`src/rtl/arbitro_dados.sv`:
```
`default_nettype none
// +--------------------------------------------------------------------------+
// | arbitro_dados: round-robin arbiter sharing one single-port data memory.  |
// | Rev 1.0 - initial release                                                |
// +--------------------------------------------------------------------------+
module arbitro_dados #(
    parameter int LARGURA_DADO = 8,
    parameter int LARGURA_END  = 8,
    parameter int PROFUNDIDADE = 30
) (
    input  logic                    clk,
    input  logic                    reset,
    input  logic                    req0,
    input  logic                    req1,
    input  logic                    esc0,
    input  logic                    esc1,
    input  logic [LARGURA_END-1:0]  end0,
    input  logic [LARGURA_END-1:0]  end1,
    input  logic [LARGURA_DADO-1:0] dado0,
    input  logic [LARGURA_DADO-1:0] dado1,
    output logic                    ack0,
    output logic                    ack1,
    output logic [LARGURA_DADO-1:0] dado_lido,
    output logic                    erro,
    output logic [LARGURA_END-1:0]  label,
    output logic [LARGURA_DADO-1:0] dadoEscrito,
    output logic                    LerMemo,
    output logic                    EscrMemo,
    input  logic [LARGURA_DADO-1:0] escrever
);

    typedef enum logic [1:0] {
        OCIOSO   = 2'd0,
        ESCRITA  = 2'd1,
        LEITURA  = 2'd2,
        RESPOSTA = 2'd3
    } estado_t;

    localparam logic [LARGURA_END:0] LIMITE = (LARGURA_END+1)'(PROFUNDIDADE);

    estado_t estado_q;
    logic    sel_q;
    logic    ultimo_q;
    logic    dentro_q;

    logic                    sel_d;
    logic                    esc_d;
    logic [LARGURA_END-1:0]  end_d;
    logic [LARGURA_DADO-1:0] dado_d;
    logic                    dentro_d;

    // Requester 1 wins when alone, or on contention when 0 was served last.
    always_comb begin
        sel_d    = req1 && (!req0 || !ultimo_q);
        esc_d    = sel_d ? esc1  : esc0;
        end_d    = sel_d ? end1  : end0;
        dado_d   = sel_d ? dado1 : dado0;
        dentro_d = ({1'b0, end_d} < LIMITE);
    end

    always_ff @(posedge clk) begin
        if (!reset) begin
            estado_q    <= OCIOSO;
            sel_q       <= 1'b0;
            ultimo_q    <= 1'b1;
            dentro_q    <= 1'b0;
            ack0        <= 1'b0;
            ack1        <= 1'b0;
            erro        <= 1'b0;
            dado_lido   <= '0;
            LerMemo     <= 1'b0;
            EscrMemo    <= 1'b0;
            label       <= '0;
            dadoEscrito <= '0;
        end else begin
            case (estado_q)
                OCIOSO: begin
                    ack0 <= 1'b0;
                    ack1 <= 1'b0;
                    if (req0 || req1) begin
                        sel_q       <= sel_d;
                        ultimo_q    <= sel_d;
                        dentro_q    <= dentro_d;
                        label       <= end_d;
                        dadoEscrito <= dado_d;
                        // Strobes are registered here so they are high exactly in the access cycle.
                        if (esc_d) begin
                            estado_q <= ESCRITA;
                            EscrMemo <= dentro_d;
                        end else begin
                            estado_q <= LEITURA;
                            LerMemo  <= dentro_d;
                        end
                    end
                end
                ESCRITA: begin
                    EscrMemo  <= 1'b0;
                    dado_lido <= '0;
                    erro      <= !dentro_q;
                    ack0      <= !sel_q;
                    ack1      <= sel_q;
                    estado_q  <= RESPOSTA;
                end
                LEITURA: begin
                    LerMemo   <= 1'b0;
                    dado_lido <= dentro_q ? escrever : '0;
                    erro      <= !dentro_q;
                    ack0      <= !sel_q;
                    ack1      <= sel_q;
                    estado_q  <= RESPOSTA;
                end
                RESPOSTA: begin
                    ack0     <= 1'b0;
                    ack1     <= 1'b0;
                    estado_q <= OCIOSO;
                end
            endcase
        end
    end

endmodule
`default_nettype wire

```
`config.mk`:
```
export PLATFORM = ihp-sg13g2
export DESIGN_NAME = arbitro_dados
export DESIGN_NICKNAME = d
export VERILOG_FILES = /design/src/rtl/arbitro_dados.sv
export SDC_FILE = /design/constraint.sdc
export NUM_CORES = 1
export LEC_CHECK = 0
export ABC_AREA = 1
export BUFFER_PORTS_ARGS = -buffer_cell sg13g2_buf_2
export CAP_MARGIN = 20
export CELL_PAD_IN_SITES_DETAIL_PLACEMENT = 1
export CELL_PAD_IN_SITES_GLOBAL_PLACEMENT = 2
export CORE_MARGIN = 22
export CORE_UTILIZATION = 30
export DETAILED_ROUTE_END_ITERATION = 7
export PLACE_DENSITY = 0.88
export SLEW_MARGIN = 20
export SYNTH_ARGS = -nofsm -noshare
export SYNTH_HDL_FRONTEND = slang
export SYNTH_SLANG_ARGS = --single-unit
```
`constraint.sdc`:
```
create_clock -name clk -period 1.2 [get_ports clk]
set_clock_uncertainty 0.15 [all_clocks]
set_input_delay 0.12 -clock clk [delete_from_list [all_inputs] [get_ports clk]]
set_output_delay 0.12 -clock clk [all_outputs]
set_load 0.03 [all_outputs]
```
==> run_results.csv, run 1 <==
group,metric,value,unit
clocking,cts_tree,"built",
global_route,grt_use_total,5.71,%
clocking,clk_latency,220,ps
routing,detail_route.iter0.violations,107,
sta,tightest_slew,274,ps
placement,port_buffers,74,
routing,ant_nets,0,
sta,period_share,93.8,%
worst_setup_path,end_kind,"flip-flop",
sta,timing.final.ws_setup,74.6,ps
clocking,clk_pin_slew,40,ps
sta,period_minus_slack,1130,ps
worst_setup_path,crit_family,"buffers and inverters",
placement,place_congestion,0.540,
worst_setup_path,cpPeakStageDelay,190,ps
pwr,p_leak,321,nW
routing,avgViaCountPerCell,5.05,
worst_setup_path,cp_max_fo,8,
worst_setup_path,cp-start-kind,"flip-flop",
global_route,grt_overflow,0,
routing,drc_errors,0,
sta,slew_viol_final,0,
floorplanning,die_area,0.0209,mm2
sta,finalHoldViolations,0,
routing,drt-total-wl,8640,um
yosys,synth_cells,190,
placement,dp_hpwl,6570,um
layout,antenna_cells,0,
routing,wl_metal2,4750,um
routing,dr_total_vias,1782,
clocking,root_buffer,"buf_4",
floorplanning,initial_core_util,30.7,%
run_status,outcome,"finished, final reports clean",
clocking,htree_levels,3,
clocking,cts_sinks,34,
pwr,power.density,626,mW/mm2
yosys,yosysWarnings,1,
layout,drive_gt1_share,28.3,%
yosys,yosysSeqAreaShare,55.0,%
worst_setup_path,path_cells,"nand2_2 > nand2_2 > buf_1 > inv_2 > buf_1 > nand2_1 > a21oi_1",
sta,drv_fanout,0,
floorplanning,dieHeight,144,um
worst_setup_path,crit_type,"flip-flop to flip-flop",
yosys,yosysUniqueCellTypes,22,
sta,fin_worst_hold_slack,19.5,ps
floorplanning,core_area,0.00986,mm2
layout,layout_commonest_cell,"buf_2",
clocking,numCtsBuffers,9,
global_route,grt_pass1_wl,13000,um
layout,final_cell_mix,"buf_2, tiehi, dfrbpq_1, nand2_1, a21oi_1",
yosys,ys_ff_latch,34,
routing,wl_per_cell,24.5,um
floorplanning,std_cell_rows,26,
yosys,syn_avg_cell_area,15.9,um2
worst_setup_path,slowest_stage,"dfrbpq_2",
yosys,mappedNetlistArea,0.00303,mm2
clocking,clock_path_buffers,2,
routing,wl_metal4,123,um
placement,place_ws,20.7,ps
layout,syn_to_final_growth,53.4,%
sta,finalSetupViolations,0,
floorplanning,dieWidth,144,um
global_route,grt_max_degree,9,
worst_setup_path,cp.arrival,1070,ps
sta,relSlewSlack,89.1,%
global_route,antenna_found_initial,0,
sta,max_freq,889,MHz
job,maxCapViolations,0,
floorplanning,io-pin-count,75,
worst_setup_path,required,1140,ps
worst_setup_path,path_buf_inv,3,
routing,metal3_wirelength,3770,um
pwr,vdd_drop_max,6.94,mV
routing,firstDrtPassIters,4,
worst_hold_path,hp-class,"input port to flip-flop",
global_route,first_global_vias,1950,
layout,num-nets-final,395,
floorplanning,taps,0,
## sequential cells by signal (all words and copies together), names as in the netlist
signal and count:
LerMemo 1, ack0 1, EscrMemo 1, dado_lido 8, ultimo_q 1, dentro_q 1
dadoEscrito 8, ack1 1, sel_q 1, label 8, estado_q 2, erro 1
## power by group
part	internal [mW]	switching (mW)	total, mW
registers	1.68	0.0451	1.73
logic	0.255	0.343	0.598
clock network	0.290	0.291	0.581
total	2.23	0.679	2.91
## synth_stat cells (all sizes together)
cell type | count | area (um2)
nand3b | 5 | 63.5
nor4 | 1 | 10.9
nand2 | 33 | 247
tiehi | 1 | 7.26
nand2b | 7 | 63.5
buf | 10 | 114
dfrbpq | 34 | 1670
a22oi | 8 | 86.8
a21oi | 30 | 272
o21ai | 20 | 181
nor2 | 16 | 120
inv | 12 | 68.9
nor3 | 3 | 34.5
nor2b | 4 | 36.3
nand3 | 6 | 54.4
## layout make-up
type	count	area [um2]
Tie cell	34	247
Clock inverter	6	32.7
Clock buffer	9	131
Inverter	12	68.9
Multi-Input combinational cell	133	1180
Timing Repair Buffer	125	1310
Fill cell	718	5220
Sequential cell	34	1670
## timing repair
action | 4_1_cts | 5_1_grt
endpoints found under the hold margin | 20 | 0
setup buffers | 0 | 4
hold buffers | 27 | 0
gates resized for setup | 0 | 6
setup endpoints to repair | 0 | 12
## metal layers
layer / track usage (%) / part of all wire, %
Metal2: 14.8 / 55
Metal3: 8.74 / 44
Metal4: 0.0660 / 1.4
Metal5: 0 / 0
## worst paths after layout
| check | startpoint | to | slack [ps] | cells after the start |
|---|---|---|---|---|
| worst min register to register | sel_q | ack0 | 140 | 1 |
| worst min-delay path | end0[7] | label[7] | 20 | 4 |
| worst max register to register | ultimo_q | dadoEscrito[0] | 70 | 7 |
| worst max-delay path | ultimo_q | dadoEscrito[0] | 70 | 7 |
## worst min-delay path: stages
cell and delay [ps]:
buf_2 60, nand2b_1 80, nand2_1 50, a21oi_1 60
## logic make-up after synthesis
family	synth area share [%]
AOI/OAI and AO/OA	17.9
buffers and inverters	6.06
DFF	55.0
other	0.240
and+or+nand+nor	20.8
## through the flow
| stage | TNS [ps] | instances | cell area (um2) | power (mW) | utilization [%] |
|---|---|---|---|---|---|
| floorplan | 0 | 223 | 3270 | 2.05 | - |
| global placement | 0 | 307 | 3990 | 2.27 | 40.5 |
| detailed placement | 0 | 307 | 3990 | 2.28 | 40.5 |
| CTS | 0 | 349 | 4600 | 2.92 | 46.6 |
| global route | -52.6 | 353 | 4640 | 3.05 | 47.1 |
| finish | 0 | 353 | 4640 | 2.91 | 47.1 |
Power figures use the tool's default switching activity.
==> run 2, diff against run 1 <==
CORE_UTILIZATION = 32   (was 30)
CTS_CLUSTER_SIZE = 4   (was not set)
PLACE_DENSITY = 0.93   (was 0.88)
clock period = 1.4 ns   (was 1.2 ns; I/O delays follow)
==> run 2 against run 1 <==
Against the previous run:
- routed wire length decreased by 2.6%
- clock power fell by 14%
- core utilization increased by 2.3 points
- critical endpoint is now dadoEscrito[2]
==> run_results.csv, run 2 (synthesized netlist as in run 1, its figures left out) <==
group,metric,value,unit
layout,drive_gt1_share,25.9,%
global_route,grt_use_total,5.92,%
routing,ant_nets,0,
worst_setup_path,cp-start-kind,"flip-flop",
floorplanning,core_area,0.00916,mm2
floorplanning,initial_core_util,33.0,%
placement,port_buffers,74,
worst_setup_path,end_kind,"flip-flop",
routing,firstDrtPassIters,4,
sta,period_share,88.9,%
layout,syn_to_final_growth,49.6,%
global_route,antenna_found_initial,0,
sta,tightest_slew,252,ps
clocking,cts_tree,"built",
layout,fin_util,49.4,%
global_route,grt_max_degree,9,
sta,finalHoldViolations,0,
floorplanning,io-pin-count,75,
clocking,ctsResizeCount,0,
placement,place_congestion,0.531,
clocking,postCtsSetupBuffers,0,
sta,slew_viol_final,0,
sta,tns,0,ps
placement,place_area,0.00394,mm2
worst_setup_path,cpPeakStageDelay,200,ps
clocking,htree_levels,3,
worst_setup_path,path_buf_inv,2,
layout,final_cell_mix,"buf_2, dfrbpq_1, tiehi, nand2_1, a21oi_1",
worst_hold_path,hp-class,"input port to flip-flop",
run_status,outcome,"finished, final reports clean",
worst_setup_path,path_cells,"nand2_2 > nand2_2 > buf_1 > buf_1 > a21oi_1 > a21oi_1",
pwr,vdd_drop_max,4.65,mV
clocking,root_buffer,"buf_4",
sta,period_minus_slack,1240,ps
layout,num-nets-final,386,
routing,metal3_wirelength,3720,um
routing,detail_route.iter0.violations,76,
sta,fin_worst_hold_slack,13.8,ps
floorplanning,dieHeight,141,um
sta,drv_fanout,0,
worst_setup_path,cp_max_fo,8,
worst_setup_path,cp.arrival,1190,ps
floorplanning,taps,0,
routing,wl_metal4,9,um
layout,fin_area,0.00453,mm2
clocking,hold_buffers,26,
clocking,clk_latency,230,ps
pwr,p_total,2.46,mW
clocking,numCtsBuffers,9,
routing,top_layer,"Metal4",
placement,dp_hpwl,6580,um
clocking,clk_pin_slew,40,ps
sta,max_freq,804,MHz
routing,avgViaCountPerCell,4.88,
routing,wl_per_cell,24.5,um
clocking,clock_path_buffers,2,
worst_setup_path,crit_family,"buffers and inverters",
floorplanning,die_area,0.0200,mm2
worst_setup_path,crit_type,"flip-flop to flip-flop",
layout,layout_commonest_cell,"buf_2",
worst_setup_path,slowest_stage,"dfrbpq_1",
layout,reg_top3,"dadoEscrito x8, dado_lido x8, label x8",
worst_setup_path,required,1350,ps
global_route,grt_overflow,0,
routing,wl_metal2,4690,um
sta,finalSetupViolations,0,
routing,drc_errors,0,
floorplanning,dieWidth,141,um
sta,rsz0062_at_grt,"no",
clocking,cts_sinks,34,
job,maxCapViolations,0,
pwr,p_leak,281,nW
global_route,first_global_vias,1892,
layout,antenna_cells,0,
routing,dr_total_vias,1677,
sta,relSlewSlack,90.0,%
pwr,power.density,542,mW/mm2
routing,drt-total-wl,8420,um
global_route,grt_pass1_wl,12800,um
floorplanning,std_cell_rows,25,
==> run 2: per-layer routing <==
| metal | GRT usage, % | vias to the layer above |
|---|---|---|
| Metal1 | - | 937 |
| Metal2 | 15.0 | 736 |
| Metal3 | 9.39 | 4 |
| Metal4 | 0 | 0 |
| Metal5 | 0 | - |
==> run 2: worst paths after layout <==
| kind | start | to | slack, ps | depth (start not counted) |
|---|---|---|---|---|
| max | ultimo_q | dadoEscrito[2] | 160 | 6 |
| max reg2reg | ultimo_q | dadoEscrito[2] | 160 | 6 |
| min | dado0[2] | dadoEscrito[2] | 10 | 3 |
| min reg2reg | erro | erro | 140 | 2 |
==> run 2: worst reg2reg max path: stages (launching register included) <==
cell and delay [ps]:
dfrbpq_1 200, nand2_2 130, nand2_2 110, buf_1 120
buf_1 190, a21oi_1 120, a21oi_1 100
==> run 2: stage by stage <==
step / setup slack, ps / std cells
6_report: 155 / 344
5_1_grt: 10.6 / 344
4_1_cts: 150 / 344
3_5_place_dp: 124 / 303
3_3_place_gp: 180 / 303
2_1_floorplan: 339 / 223
==> run 2: final cells by class <==
| cell class | instances | area (um2) |
|---|---|---|
| fill | 663 | 4640 |
| sequential | 34 | 1670 |
| timing repair buffer | 116 | 1210 |
| multi-input combinational | 133 | 1170 |
| tie | 34 | 247 |
| clock buffer | 9 | 131 |
| inverter | 12 | 68.9 |
| clock inverter | 6 | 32.7 |
==> run 2: where the power goes <==
part,internal [mW],switching [mW]
Clock,0.248,0.249
Sequential,1.44,0.0385
Combinational,0.194,0.286
==> run 3, diff against run 2 <==
CORE_UTILIZATION = 33   (was 32)
CTS_BUF_LIST = sg13g2_buf_8   (was not set)
PLACE_DENSITY = 0.95   (was 0.93)
==> run 3 against run 2 <==
Against the previous run:
- setup slack better by 14 ps
- via count shrank 4.1%
- clock-buffer cell count unchanged
- first-iteration DRC count grew 1.3%
- sequential share of layout area is 2.3 points higher
- routed wire length down 7.8%
- critical path depth grew 3
==> run_results.csv, run 3 (synthesized netlist as in run 1, its figures left out) <==
group,metric,value,unit
sta,tns,0,ps
global_route,antenna_found_initial,0,
worst_setup_path,path_cells,"nand2_2 > nand2_2 > buf_1 > nand2b_1 > nand2_1 > nor2_1 > nand2_1 > nand3_1 > a21oi_1",
worst_setup_path,cp-start-kind,"flip-flop",
worst_setup_path,cp.depth,9,
placement,place_congestion,0.537,
global_route,first_global_vias,1796,
layout,antenna_cells,0,
routing,drc_errors,0,
sta,rsz0062_at_grt,"no",
worst_setup_path,ff2ff_path_depth,9,
pwr,power.density,630,mW/mm2
clocking,numCtsBuffers,9,
sta,finalSetupViolations,0,
floorplanning,taps,0,
worst_hold_path,hp-class,"input port to flip-flop",
clocking,clock_path_buffers,2,
worst_setup_path,path_buf_inv,1,
floorplanning,dieWidth,140,um
sta,drv_fanout,0,
global_route,grt_use_total,5.73,%
layout,syn_to_final_growth,40.8,%
layout,num-nets-final,364,
worst_setup_path,required,1290,ps
job,maxCapViolations,0,
pwr,p_comb_share,16.4,%
run_status,outcome,"finished, final reports clean",
placement,port_buffers,74,
worst_setup_path,slowest_stage,"dfrbpq_1",
sta,tightest_slew,266,ps
worst_setup_path,end_kind,"flip-flop",
clocking,cts_tree,"built",
clocking,root_buffer,"buf_8",
routing,wl_metal2,4170,um
worst_setup_path,rrSetupSlack,170,ps
floorplanning,dieHeight,140,um
placement,dp.cells,302,
floorplanning,die_area,0.0195,mm2
layout,drive_gt1_share,28.0,%
floorplanning,initial_core_util,33.5,%
pwr,p_seq_share,55.3,%
worst_setup_path,cp_max_fo,8,
routing,firstDrtPassIters,4,
layout,reg_top3,"dadoEscrito x8, dado_lido x8, label x8",
layout,fin_util,47.2,%
floorplanning,core_area,0.00903,mm2
routing,metal3_wirelength,3570,um
routing,dr_total_vias,1609,
routing,drt-total-wl,7760,um
sta,slew_viol_final,0,
layout,final_cell_mix,"buf_2, dfrbpq_1, tiehi, nand2_1, a21oi_1",
sta,finalHoldViolations,0,
routing,wl_metal4,26,um
sta,relSlewSlack,89.4,%
routing,wl_per_cell,24.1,um
worst_setup_path,cp.arrival,1120,ps
floorplanning,io-pin-count,75,
sta,period_share,87.9,%
pwr,vdd_drop_max,4.28,mV
worst_setup_path,crit_type,"flip-flop to flip-flop",
routing,detail_route.iter0.violations,77,
layout,layout_commonest_cell,"buf_2",
placement,dp_hpwl,6550,um
global_route,grt_pass1_wl,12000,um
global_route,grt_max_degree,9,
routing,ant_nets,0,
clocking,clk_latency,170,ps
worst_setup_path,cpPeakStageDelay,200,ps
pwr,p_leak,288,nW
worst_setup_path,crit_family,"simple AND/OR/NAND/NOR gates",
floorplanning,std_cell_rows,25,
clocking,cts_sinks,34,
sta,period_minus_slack,1230,ps
clocking,htree_levels,3,
layout,stdcell_count,322,
routing,avgViaCountPerCell,5.00,
sta,max_freq,813,MHz
pwr,switchingPower,0.592,mW
global_route,grt_overflow,0,
pwr,clkPwrFrac,28.3,%
clocking,clk_pin_slew,30,ps
pwr,p_sw_share,22.0,%
pwr,p_int,2.09,mW
worst_hold_path,whs_path_depth,3,
## run 3: cell count changes in the layout (fill, tap and decap cells not counted), sizes merged
| cell | before | now |
|---|---|---|
| buf | 99 | 98 |
| dlygate4sd3 | 26 | 5 |
## run 3: worst paths after layout
check | from | to
setup / recovery | ultimo_q | LerMemo
hold / removal | dado1[6] | dadoEscrito[6]
setup reg to reg | ultimo_q | LerMemo
hold reg to reg | sel_q | ack0
## run 3: worst min-delay path, stage by stage
cell and delay, ps:
buf_2 60, nand2_1 30, a21oi_1 60
## run 3: power groups by stage
stage | combinational [mW] | clock [mW] | sequential [mW]
global route | 0.492 | 0.814 | 1.49
CTS | 0.446 | 0.782 | 1.49
detailed placement | 0.435 | 0 | 1.50
global placement | 0.427 | 0 | 1.49
floorplan | 0.198 | 0 | 1.56
finish | 0.441 | 0.760 | 1.48
## run 3: repair_timing
item | CTS | global route
endpoints found under the setup margin | 0 | 0
setup buffers | 0 | 0
hold endpoints to repair | 5 | 0
hold buffers | 5 | 0
gates resized for setup | 0 | 0
## run 3: metal layers
metal / global-route usage, % / up-vias / part of all wire (%)
Metal1: - / 895 / -
Metal2: 13.9 / 706 / 54
Metal3: 9.48 / 8 / 46
Metal4: 0 / 0 / 0.33
Metal5: 0 / - / 0
## run 3: layout make-up
type | instances | area (um2)
Timing Repair Buffer | 94 | 864
Fill cell | 665 | 4770
Clock inverter | 6 | 32.7
Multi-Input combinational cell | 133 | 1170
Tie cell | 34 | 247
Inverter | 12 | 68.9
Sequential cell | 34 | 1670
Clock buffer | 9 | 212
## run 3: through the flow
stage / area (um2) / hold slack (ps) / power (mW) / setup WS (ps)
after global routing: 4260 / 12.7 / 2.80 / 34.8
after CTS: 4260 / 0.241 / 2.71 / 158
after floorplan: 3270 / 95.8 / 1.76 / 339
final: 4260 / 6.76 / 2.69 / 169
after detailed placement: 3930 / 129 / 1.93 / 142
after global placement: 3930 / 118 / 1.92 / 152
